[config.mk]
export PLATFORM = asap7
export DESIGN_NAME = div_issue_ctrl
export DESIGN_NICKNAME = d
export VERILOG_FILES = /design/src/rtl/div_issue_ctrl.sv
export SDC_FILE = /design/constraint.sdc
export NUM_CORES = 1
export LEC_CHECK = 0
export BUFFER_PORTS_ARGS = -buffer_cell BUFx4_ASAP7_75t_R
export CORE_ASPECT_RATIO = 0.9
export CORE_MARGIN = 3
export CORE_UTILIZATION = 40
export CORNER = BC
export DETAILED_ROUTE_END_ITERATION = 8
export GPL_TIMING_DRIVEN = 0
export PLACE_DENSITY_LB_ADDON = 0.08
export SLEW_MARGIN = 30
export SYNTH_ARGS = -nofsm -noshare
export SYNTH_HDL_FRONTEND = slang
export SYNTH_SLANG_ARGS = --single-unit
[constraint.sdc]
# times in ps, capacitances in fF
create_clock -name clk -period 360 [get_ports clk]
set_input_delay 0 -clock clk [delete_from_list [all_inputs] [get_ports clk]]
set_output_delay 0 -clock clk [all_outputs]
set_load 1 [all_outputs]
[src/rtl/div_issue_ctrl.sv]
// Issue controller for the shared iterative 64-bit divider: in-order request queue,
// special-case resolution (divide-by-zero, signed overflow), CDB broadcast and flush squash.
module div_issue_ctrl #(
  parameter int TAG_W = 6,
  parameter int DEPTH = 4
) (
  input  logic             clk,
  input  logic             reset,
  input  logic             req_valid,
  output logic             req_ready,
  input  logic             req_signed,
  input  logic [63:0]      req_dividend,
  input  logic [63:0]      req_divisor,
  input  logic [TAG_W-1:0] req_tag,
  input  logic             flush,
  output logic             div_valid_in,
  input  logic             div_ready,
  output logic             div_signed,
  output logic [63:0]      div_dividend,
  output logic [63:0]      div_divisor,
  input  logic             div_valid_out,
  output logic             div_yumi,
  input  logic [63:0]      div_quotient,
  output logic             cdb_valid,
  output logic [TAG_W-1:0] cdb_tag,
  output logic [63:0]      cdb_data,
  input  logic             cdb_grant
);

  localparam int PTR_W = $clog2(DEPTH);
  localparam int CNT_W = PTR_W + 1;
  localparam logic [63:0] MIN_NEG = 64'h8000_0000_0000_0000;

  typedef enum logic [1:0] {S_IDLE, S_BUSY, S_RESP} state_t;

  state_t r_state;
  state_t w_next;

  logic             r_q_signed   [DEPTH];
  logic [63:0]      r_q_dividend [DEPTH];
  logic [63:0]      r_q_divisor  [DEPTH];
  logic [TAG_W-1:0] r_q_tag      [DEPTH];
  logic [PTR_W-1:0] r_head;
  logic [PTR_W-1:0] r_tail;
  logic [CNT_W-1:0] r_count;

  logic             r_squash;
  logic [TAG_W-1:0] r_cdb_tag;
  logic [63:0]      r_cdb_data;

  logic             w_empty;
  logic             w_full;
  logic             w_push;
  logic             w_pop;
  logic             w_h_signed;
  logic [63:0]      w_h_dividend;
  logic [63:0]      w_h_divisor;
  logic [TAG_W-1:0] w_h_tag;
  logic             w_zero;
  logic             w_ovf;
  logic             w_special;
  logic [63:0]      w_spec_res;
  logic             w_issue;

  assign w_empty   = (r_count == '0);
  assign w_full    = (r_count == CNT_W'(DEPTH));
  assign req_ready = ~w_full & ~flush;
  assign w_push    = req_valid & req_ready;

  assign w_h_signed   = r_q_signed[r_head];
  assign w_h_dividend = r_q_dividend[r_head];
  assign w_h_divisor  = r_q_divisor[r_head];
  assign w_h_tag      = r_q_tag[r_head];

  // Zero divisor wins over overflow when both match.
  assign w_zero     = (w_h_divisor == '0);
  assign w_ovf      = w_h_signed & (w_h_dividend == MIN_NEG) & (w_h_divisor == '1);
  assign w_special  = w_zero | w_ovf;
  assign w_spec_res = w_zero ? '1 : MIN_NEG;

  assign w_issue = (r_state == S_IDLE) & ~w_empty & ~flush;

  assign div_signed   = w_h_signed;
  assign div_dividend = w_h_dividend;
  assign div_divisor  = w_h_divisor;
  assign cdb_tag      = r_cdb_tag;
  assign cdb_data     = r_cdb_data;

  always_ff @(posedge clk) begin
    if (reset) begin
      r_state <= S_IDLE;
    end else begin
      r_state <= w_next;
    end
  end

  always_comb begin
    w_next = r_state;
    w_pop  = 1'b0;
    case (r_state)
      S_IDLE: begin
        if (w_issue) begin
          if (w_special) begin
            w_pop  = 1'b1;
            w_next = S_RESP;
          end else if (div_ready) begin
            w_pop  = 1'b1;
            w_next = S_BUSY;
          end
        end
      end
      S_BUSY: begin
        if (div_valid_out) begin
          w_next = (r_squash | flush) ? S_IDLE : S_RESP;
        end
      end
      S_RESP: begin
        if (flush | cdb_grant) begin
          w_next = S_IDLE;
        end
      end
      default: w_next = S_IDLE;
    endcase
  end

  always_comb begin
    div_valid_in = 1'b0;
    div_yumi     = 1'b0;
    cdb_valid    = 1'b0;
    case (r_state)
      S_IDLE:  div_valid_in = w_issue & ~w_special;
      S_BUSY:  div_yumi     = div_valid_out;
      S_RESP:  cdb_valid    = ~flush;
      default: ;
    endcase
  end

  always_ff @(posedge clk) begin
    if (reset | flush) begin
      r_head  <= '0;
      r_tail  <= '0;
      r_count <= '0;
    end else begin
      if (w_push) begin
        r_tail <= r_tail + 1'b1;
      end
      if (w_pop) begin
        r_head <= r_head + 1'b1;
      end
      case ({w_push, w_pop})
        2'b10:   r_count <= r_count + 1'b1;
        2'b01:   r_count <= r_count - 1'b1;
        default: ;
      endcase
    end
  end

  always_ff @(posedge clk) begin
    if (w_push) begin
      r_q_signed[r_tail]   <= req_signed;
      r_q_dividend[r_tail] <= req_dividend;
      r_q_divisor[r_tail]  <= req_divisor;
      r_q_tag[r_tail]      <= req_tag;
    end
  end

  // The divider cannot be aborted, so a flushed op is drained and its quotient dropped.
  always_ff @(posedge clk) begin
    if (reset) begin
      r_squash   <= 1'b0;
      r_cdb_tag  <= '0;
      r_cdb_data <= '0;
    end else begin
      case (r_state)
        S_IDLE: begin
          if (w_issue) begin
            if (w_special) begin
              r_cdb_tag  <= w_h_tag;
              r_cdb_data <= w_spec_res;
            end else if (div_ready) begin
              r_cdb_tag <= w_h_tag;
            end
          end
        end
        S_BUSY: begin
          if (div_valid_out) begin
            r_squash <= 1'b0;
            if (~r_squash & ~flush) begin
              r_cdb_data <= div_quotient;
            end
          end else if (flush) begin
            r_squash <= 1'b1;
          end
        end
        default: ;
      endcase
    end
  end

endmodule

==> impl_metrics.json, run 1 <==
{
  "synth_compound_area_share_pct": 23.7,
  "synth_cell_types": 35,
  "die_y_um": 37.1,
  "fin_skew_ps": 8.45,
  "grt_max_degree": 25,
  "cts_buffers": 36,
  "ys_ff_latch": 622,
  "syn-num-nets": 3648,
  "start_util_pct": 40.4,
  "synth_ff_type": "DFFHQNx1",
  "drt_pass1_iterations": 4,
  "synthTopCellsByArea": "DFFHQNx1 42%, AO21x1 12%, NOR2x1 11%",
  "maxCapViolations": 0,
  "n_fill_cell": 6120,
  "worst_slew_pin_slew_ps": 66.9,
  "max-clock-path-buffers": 3,
  "die_x_um": 40.5,
  "synthArstFlopShare_pct": 0,
  "slowest_delay_ps": 40,
  "swShare_pct": 26.4,
  "worstPathRequired_ps": 428,
  "multi_input_area_um2": 209,
  "yosys_warnings": 1,
  "power.density_mw_per_mm2": 12800,
  "wl_per_cell_um": 3.11,
  "status": "finished with violations",
  "grt_pass1_vias": 33857,
  "place_congestion": 0.621,
  "seqPwrFrac_pct": 45.6,
  "synthMostInstantiatedCell": "DFFHQNx1",
  "diodes": 0,
  "synthCells": 3442,
  "cp_slowest_cell": "DFFHQNx1",
  "start_kind": "flip-flop",
  "synthAdderAreaFrac_pct": 0,
  "cts_tree": "built",
  "cp_cell_sequence": "BUFx6f, BUFx12f, BUFx3, OR2x2, OAI21x1, AO21x2, OR4x1, OR4x1, OR4x1, OA33x2, BUFx3, AOI21x1, BUFx6f, BUFx6f, AND3x1, AOI211x1",
  "pin_count": 409,
  "netlist_area_um2": 429,
  "hold_violations": 0,
  "synth-seq-area-share_pct": 42.2,
  "die_area_mm2": 0.00150,
  "finalPower_mw": 7.47,
  "clk_latency_ps": 76,
  "cts_max_level": 2,
  "viasPerCell": 7.39,
  "fin_crit_ps": 438,
  "cts.clk_slew.worst_paths_ps": 17,
  "finalCritPeriodShare_pct": 122,
  "hold_class": "in -> reg",
  "violations": "setup timing",
  "max_freq_ghz": 2.28,
  "cts.sinks": 622,
  "clock-root-buffer": "BUFx8",
  "layout.area.seq_um2": 181,
  "relSlewSlack_pct": 79.1,
  "p_sw_mw": 1.97,
  "cp-end-kind": "flip-flop",
  "yosysTopAreaCellShare_pct": 42.2,
  "power.static_leakage_nw": 398,
  "grt_usage_pct": 12.3,
  "yosys.area.top_type": "DFFHQNx1",
  "drive_above_1_share_pct": 44.8,
  "syn_avg_cell_area_um2": 0.125,
  "rows": 114,
  "synthTopCellsByCount": "622 x DFFHQNx1, 592 x AO21x1, 558 x NOR2x1, 368 x INVx1, 231 x BUFx2",
  "rsz0062_at_grt": "yes",
  "cp_max_fo": 10,
  "num_vias": 39085,
  "synth_comb_area_leader": "simple AND/OR/NAND/NOR gates",
  "finalSetupTns_ps": -5607,
  "hpwl_um": 11400,
  "gr-total-overflow": 0,
  "setup_viol": 80,
  "crit_arrival_ps": 506,
  "coreArea_mm2": 0.00106,
  "p_int_mw": 5.50,
  "synth-simple-area-share_pct": 24.8,
  "ir_drop_mv": 4.58,
  "clkPwrFrac_pct": 30.3,
  "synth_xor_area_share_pct": 0.112,
  "grt_pass1_wl_um": 22300,
  "drt-total-wl_um": 16400,
  "antenna_left": 0,
  "io_buffers": 406,
  "drt_iter0_drc": 769,
  "area.growth.synth_to_final_pct": 36.1,
  "pwr-share-comb_pct": 24.1,
  "fin_nets": 5183,
  "slew_viol_final": 0,
  "fin_ws_ps": -77.7,
  "worstSetupPathType": "reg -> reg",
  "drcViolationCount": 0
}
final timing paths:
| path | slack (ps) | cells after the start | startpoint | to |
|---|---|---|---|---|
| setup / recovery | -78 | 16 | flip-flop | cdb_data[62] |
| hold / removal | 2 | 6 | div_quotient[63] | cdb_data[63] |
| setup reg to reg | -78 | 16 | flip-flop | cdb_data[62] |
| hold reg to reg | 40 | 1 | cdb_data[59] | cdb_data[59] |
what timing repair did:
item,in CTS,in global routing
cloned,10,1
setup buffers,29,13
setup endpoints to repair,80,80
pin swaps,32,18
gates resized for setup,138,7
hold buffers,850,189
endpoints found under the hold margin,622,63
critical path, delay by kind of cell, from the launching register on:
family,cells,cell delay (ps)
AOI/OAI and AO/OA,5,93
DFF,1,40
buffers and inverters,6,125
and+or+nand+nor,5,147
flip-flops by register name (all words and copies together), names as in the netlist, 3 cells and up, named ones only:
signal        flops
r_q_divisor     256
r_q_dividend    256
r_q_signed        4
cdb_tag           6
r_count           3
cdb_data         64
r_q_tag          24
per-layer routing:
metal  routed length (µm)  vias to the layer above  GRT usage, %
M7                      0                        -             0
M6                      0                        0             0
M5                    839                        4          4.12
M4                   1600                      485          3.65
M3                   7960                     2525          25.5
M2                   6050                    21627          26.6
M1                      -                    14444             -
final cells by class:
type                       instances  share of cell area (%)
timing repair buffer            1498                    21.0
clock buffer                      55                    2.70
sequential                       622                    31.0
inverter                         370                    2.77
tap                              286                    1.43
multi-input combinational       2167                    35.8
clock inverter                     6                   0.142
buffer                           282                    5.13
power groups by stage:
| stage | clock network [mW] | logic [mW] | registers, mW |
|---|---|---|---|
| after floorplan | 0 | 1.06 | 3.47 |
| after global placement | 0 | 1.48 | 3.49 |
| after detailed placement | 0 | 1.49 | 3.49 |
| after CTS | 2.26 | 1.75 | 3.41 |
| after global routing | 2.33 | 1.87 | 3.42 |
| final | 2.26 | 1.80 | 3.41 |
placed cells by master (no fill, tap or decap), types with 26 or more instances in the layout:
cell / netlist / final
BUFx6f: 13 / 36
BUFx12f: 4 / 37
INVx1: 368 / 368
AO21x1: 592 / 584
BUFx3: 34 / 51
NOR2x1: 558 / 558
BUFx2: 231 / 1236
OA211x2: 208 / 208
OR3x1: 74 / 74
OAI21x1: 55 / 55
NAND2x1: 227 / 227
BUFx16f: 0 / 32
AOI211x1: 64 / 64
OR2x2: 114 / 114
AND2x2: 26 / 26
OR4x1: 70 / 70
DFFHQNx1: 622 / 622
AND3x1: 82 / 82
BUFx4: 0 / 406
kinds of logic (layout without fill, tap and decap cells):
family / Yosys count / in the layout
AND/OR/NAND/NOR: 1192 / 1192
AO/OA/AOI/OAI: 972 / 972
buffers and inverters: 653 / 2211
flip-flops: 622 / 622
XOR/XNOR: 3 / 3
per-stage QoR:
| stage | hold WS [ps] | cell area (µm²) | utilization [%] | setup slack, ps | instances |
|---|---|---|---|---|---|
| after CTS | -45.7 | 569 | 53.6 | -68.5 | 5083 |
| after global placement | 23.3 | 481 | 45.3 | -99.9 | 4134 |
| final | 1.98 | 584 | 55.0 | -77.7 | 5286 |
| after global routing | 0.694 | 584 | 55.0 | -80.6 | 5286 |
| after floorplan | 3.58 | 432 | - | -5.37 | 3442 |
| after detailed placement | 23.4 | 481 | 45.3 | -101 | 4134 |
No activity file was read; power rests on OpenSTA's default activity.
==> run 2, diff against run 1 <==
--- a/config.mk
+++ b/config.mk
@@ -10,6 +10,7 @@
 export CORE_MARGIN = 3
 export CORE_UTILIZATION = 40
 export CORNER = BC
+export CTS_BUF_LIST = BUFx4_ASAP7_75t_R BUFx8_ASAP7_75t_R
 export DETAILED_ROUTE_END_ITERATION = 8
 export GPL_TIMING_DRIVEN = 0
 export PLACE_DENSITY_LB_ADDON = 0.08
==> run 2 against run 1 <==
Effect of this change: global-route usage increased by 0.051 points; routed wire length grew 0.22%; non-clock buffer count is 7 lower; critical endpoint is now div_valid_in; die area did not move; sequential share of layout area is 0.14 points lower; cell area increased by 0.47%; power increased by 0.73%; setup slack better by 3.6 ps; first-iteration DRC count is 9.1% lower; combinational power barely moved; the run still ends with setup timing unresolved; maximum frequency grew 0.82%.
==> impl_metrics.json, run 2 (synthesized netlist as in run 1, its figures left out) <==
{
  "crit_buf_inv": 6,
  "area.growth.synth_to_final_pct": 36.7,
  "cp_slowest_cell": "OR4x1",
  "num_vias": 39023,
  "hold_class": "in -> reg",
  "diodes": 0,
  "crit_family": "simple AND/OR/NAND/NOR gates",
  "violations": "setup timing",
  "cp_cell_sequence": "BUFx6f, BUFx12f, BUFx12f, BUFx12f, OA211x2, AO21x2, OR4x1, OR4x1, OR4x1, OA33x2, BUFx6f, AND2x2, BUFx6f",
  "relSlewSlack_pct": 78.0,
  "finalPower_mw": 7.52,
  "hpwl_um": 11400,
  "fin_skew_ps": 5.36,
  "r2r_cells": 17,
  "cp_max_fo": 10,
  "power.density_mw_per_mm2": 12800,
  "slew_viol_final": 0,
  "cp.depth": 13,
  "multi_input_area_um2": 209,
  "clk_latency_ps": 72,
  "fin_crit_ps": 434,
  "crit_arrival_ps": 434,
  "pre_cts_ws_ps": -101,
  "pwr-share-comb_pct": 24.0,
  "start_kind": "flip-flop",
  "die_x_um": 40.5,
  "layout.area.seq_um2": 181,
  "gr-total-overflow": 0,
  "setup_viol": 80,
  "viasPerCell": 7.31,
  "rows": 114,
  "fin_ws_ps": -74.2,
  "final_area_um2": 587,
  "seqPwrFrac_pct": 45.4,
  "fin_nets": 5216,
  "drt-total-wl_um": 16500,
  "io_buffers": 406,
  "finalCritPeriodShare_pct": 121,
  "cts_max_level": 3,
  "drt_pass1_iterations": 4,
  "swShare_pct": 25.8,
  "slowest_delay_ps": 38,
  "power.static_leakage_nw": 399,
  "cts_buffers": 76,
  "max-clock-path-buffers": 3,
  "ir_drop_mv": 3.74,
  "maxCapViolations": 0,
  "start_util_pct": 40.4,
  "status": "finished with violations",
  "clock-root-buffer": "BUFx8",
  "final_cell_mix": "1223 x BUFx2, 622 x DFFHQNx1, 584 x AO21x1",
  "worstPathRequired_ps": 360,
  "die_y_um": 37.1,
  "crit_path_end": "div_valid_in",
  "pin_count": 409,
  "grt_pass1_vias": 34244,
  "wl_per_cell_um": 3.09,
  "cts.sinks": 622,
  "cts.clk_slew.worst_paths_ps": 11,
  "final_common_cell": "BUFx2",
  "drcViolationCount": 0,
  "hold_violations": 0,
  "grt_max_degree": 12,
  "p_int_mw": 5.58,
  "dp_cells": 4134,
  "fin_hold_ws_ps": 6.75,
  "cp-end-kind": "primary output",
  "worstSetupPathType": "reg -> out",
  "fin_util_pct": 55.3,
  "placed_cell_area_um2": 481,
  "worst_slew_pin_slew_ps": 70.3,
  "n_fill_cell": 6101,
  "r2r_end": "cdb_data[34]",
  "clkPwrFrac_pct": 30.6,
  "grt_usage_pct": 12.4,
  "drive_above_1_share_pct": 45.4,
  "cts_tree": "built",
  "drt_iter0_drc": 699,
  "p_sw_mw": 1.94,
  "grt_pass1_wl_um": 22300,
  "rsz0062_at_grt": "yes",
  "final_cells": 5341,
  "finalSetupTns_ps": -5140,
  "place_congestion": 0.621,
  "max_freq_ghz": 2.30,
  "die_area_mm2": 0.00150,
  "antenna_left": 0,
  "regToRegSetupSlack_ps": -73,
  "coreArea_mm2": 0.00106
}
## run 2: layer usage
layer	track usage [%]	part of all wire, %	routed length (µm)
M2	26.4	36	6010
M4	3.94	10	1650
M3	25.2	48	7880
M5	4.68	5.7	935
M7	0	0.012	2
M6	0	0.0061	1
## run 2: repair_timing
action | 4_1_cts | 5_1_grt
endpoints found under the setup margin | 80 | 80
pin swaps | 24 | 15
setup buffers | 28 | 13
hold buffers | 861 | 169
resized for setup | 128 | 36
endpoints found under the hold margin | 622 | 57
gates cloned | 7 | 7
## run 2: how the worst min path moves through the flow
| stage | from | to | slack (ps) | cells after the start |
|---|---|---|---|---|
| final | div_quotient[63] | cdb_data[63] | 7 | 6 |
| after global routing | div_quotient[63] | cdb_data[63] | 3 | 6 |
| after CTS | div_valid_out | r_state[0] | -40 | 4 |
| after detailed placement | req_divisor[19] | r_q_divisor[0][19] | 23 | 2 |
| after floorplan | req_dividend[53] | r_q_dividend[0][53] | 4 | 1 |
| after global placement | req_divisor[19] | r_q_divisor[0][19] | 23 | 2 |
## run 2: area by class of cell
type,instances,share of cell area [%]
inverter,370,2.76
timing repair buffer,1491,20.9
sequential,622,30.9
buffer,282,5.17
tap,286,1.42
clock inverter,4,0.0497
clock buffer,119,3.21
multi-input combinational,2167,35.6
## run 2: tightest hold or removal path, stage by stage
cell and delay (ps):
BUFx2 11, BUFx4 16, BUFx2 12, OR4x1 11
BUFx2 12, OA211x2 16
## run 2: power groups by stage
stage / Sequential, mW / Combinational, mW / Clock (mW)
after global routing: 3.43 / 1.88 / 2.39
after CTS: 3.41 / 1.76 / 2.30
final: 3.41 / 1.81 / 2.30
after global placement: 3.49 / 1.48 / 0
after detailed placement: 3.49 / 1.49 / 0
after floorplan: 3.47 / 1.06 / 0
==> run 3, diff against run 2 <==
--- a/config.mk
+++ b/config.mk
@@ -13,7 +13,7 @@
 export CTS_BUF_LIST = BUFx4_ASAP7_75t_R BUFx8_ASAP7_75t_R
 export DETAILED_ROUTE_END_ITERATION = 8
 export GPL_TIMING_DRIVEN = 0
-export PLACE_DENSITY_LB_ADDON = 0.08
+export PLACE_DENSITY = 0.71
 export SLEW_MARGIN = 30
 export SYNTH_ARGS = -nofsm -noshare
 export SYNTH_HDL_FRONTEND = slang
==> run 3 against run 2 <==
Effect of this change: count of clock-buffer cells in the layout rose by 4; setup slack better by 2.4 ps; non-clock buffer count decreased by 11; the run still ends with setup timing unresolved; largest cell class unchanged.
==> impl_metrics.json, run 3 (synthesized netlist as in run 1, its figures left out) <==
{
  "status": "finished with violations",
  "violations": "setup timing",
  "final_cells": 5342,
  "worstSetupPathType": "reg -> out",
  "drive_above_1_share_pct": 45.4,
  "p_int_mw": 5.63,
  "power.density_mw_per_mm2": 13000,
  "final_common_cell": "BUFx2",
  "drt-total-wl_um": 15800,
  "die_y_um": 37.1,
  "clock-root-buffer": "BUFx8",
  "max_freq_ghz": 2.32,
  "worst_slew_pin_slew_ps": 61.4,
  "hold_class": "in -> reg",
  "slew_viol_final": 0,
  "fin_nets": 5204,
  "pin_count": 409,
  "coreArea_mm2": 0.00106,
  "p_sw_mw": 1.98,
  "cts.clk_slew.worst_paths_ps": 12,
  "power.static_leakage_nw": 394,
  "seqPwrFrac_pct": 44.8,
  "hpwl_um": 11000,
  "dp_cells": 4134,
  "die_area_mm2": 0.00150,
  "drt_pass1_iterations": 4,
  "gr-total-overflow": 0,
  "grt_max_degree": 12,
  "finalCritPeriodShare_pct": 120,
  "antenna_left": 0,
  "clkPwrFrac_pct": 31.4,
  "cts_max_level": 3,
  "wl_per_cell_um": 2.96,
  "drt_iter0_drc": 738,
  "diodes": 0,
  "layout.area.seq_um2": 181,
  "pwr-share-comb_pct": 23.7,
  "cp-end-kind": "primary output",
  "io_buffers": 406,
  "pre_cts_ws_ps": -90.9,
  "cts.sinks": 622,
  "cts_buffers": 75,
  "swShare_pct": 26.0,
  "area.growth.synth_to_final_pct": 36.2,
  "relSlewSlack_pct": 80.8,
  "clk_latency_ps": 75,
  "finalPower_mw": 7.62,
  "drcViolationCount": 0,
  "ir_drop_mv": 4.26,
  "grt_usage_pct": 11.8,
  "max-clock-path-buffers": 3,
  "fin_crit_ps": 432,
  "cts_tree": "built",
  "start_kind": "flip-flop",
  "grt_pass1_wl_um": 21500,
  "hold_violations": 0,
  "setup_viol": 80,
  "multi_input_area_um2": 209,
  "grt_pass1_vias": 34282,
  "place_congestion": 0.619,
  "final_cell_mix": "1222 x BUFx2, 622 x DFFHQNx1, 589 x AO21x1",
  "cp_max_fo": 10,
  "viasPerCell": 7.39,
  "fin_skew_ps": 5.87,
  "start_util_pct": 40.4,
  "rows": 114,
  "num_vias": 39499,
  "maxCapViolations": 0,
  "die_x_um": 40.5,
  "rsz0062_at_grt": "yes",
  "fin_ws_ps": -71.7,
  "crit_arrival_ps": 432,
  "worstPathRequired_ps": 360,
  "n_fill_cell": 5260
}
[run 3: repair_timing]
| item | CTS | global route |
|---|---|---|
| endpoints found under the setup margin | 80 | 80 |
| pin swaps | 19 | 13 |
| setup buffers | 26 | 12 |
| gates cloned | 2 | 1 |
| resized for setup | 104 | 12 |
| hold endpoints to repair | 622 | 58 |
| hold buffers | 860 | 173 |
[run 3: layer usage]
layer / part of all wire [%] / wire (µm) / track usage (%) / vias to the layer above
M7: 0.20 / 32 / 0.187 / -
M6: 0.19 / 30 / 0.116 / 12
M5: 5.8 / 919 / 4.27 / 29
M4: 13 / 2130 / 4.38 / 598
M3: 49 / 7760 / 24.6 / 3369
M2: 31 / 4950 / 23.9 / 20970
M1: - / - / - / 14521
[run 3: critical path, cell delays in order (launching register included)]
cell      delay, ps
DFFHQNx1         45
INVx2            14
BUFx3            17
BUFx3            13
BUFx2            25
OA211x2          36
NOR2x1           14
INVx2            12
OR4x1            34
OR4x1            28
OR5x1            36
OA33x2           37
AND2x2           19
BUFx4            18
[run 3: cell type report]
type | instances | area share, %
multi-input cells | 2167 | 35.7
flip-flops and latches | 622 | 31.0
well taps | 286 | 1.43
inverters | 370 | 2.77
clock buffers | 123 | 3.34
clock inverters | 12 | 0.145
plain buffers | 282 | 4.92
repair buffers | 1480 | 20.7
[run 3: final timing paths]
check                      end  slack [ps]          from  cells past startpoint
setup reg to reg  cdb_data[15]         -66     flip-flop                     17
hold / removal      r_state[1]           7     cdb_grant                      8
hold reg to reg   cdb_data[12]          41  cdb_data[12]                      1
setup / recovery  div_valid_in         -72     flip-flop                     13
[run 3: stage by stage]
stage | area, µm² | utilization [%] | hold WS [ps] | TNS [ps]
3_3_place_gp | 481 | 45.3 | 23.3 | -6478
4_1_cts | 571 | 53.7 | -42.5 | -3955
6_report | 585 | 55.1 | 6.73 | -4849
2_1_floorplan | 432 | - | 3.58 | -315
5_1_grt | 585 | 55.1 | 2.44 | -5041
3_5_place_dp | 481 | 45.3 | 23.3 | -6521
[run 3: power by group through the flow]
stage / clock network [mW] / registers [mW] / logic (mW)
CTS: 2.38 / 3.41 / 1.75
floorplan: 0 / 3.47 / 1.06
global route: 2.47 / 3.43 / 1.87
global placement: 0 / 3.49 / 1.48
detailed placement: 0 / 3.49 / 1.48
finish: 2.39 / 3.42 / 1.81
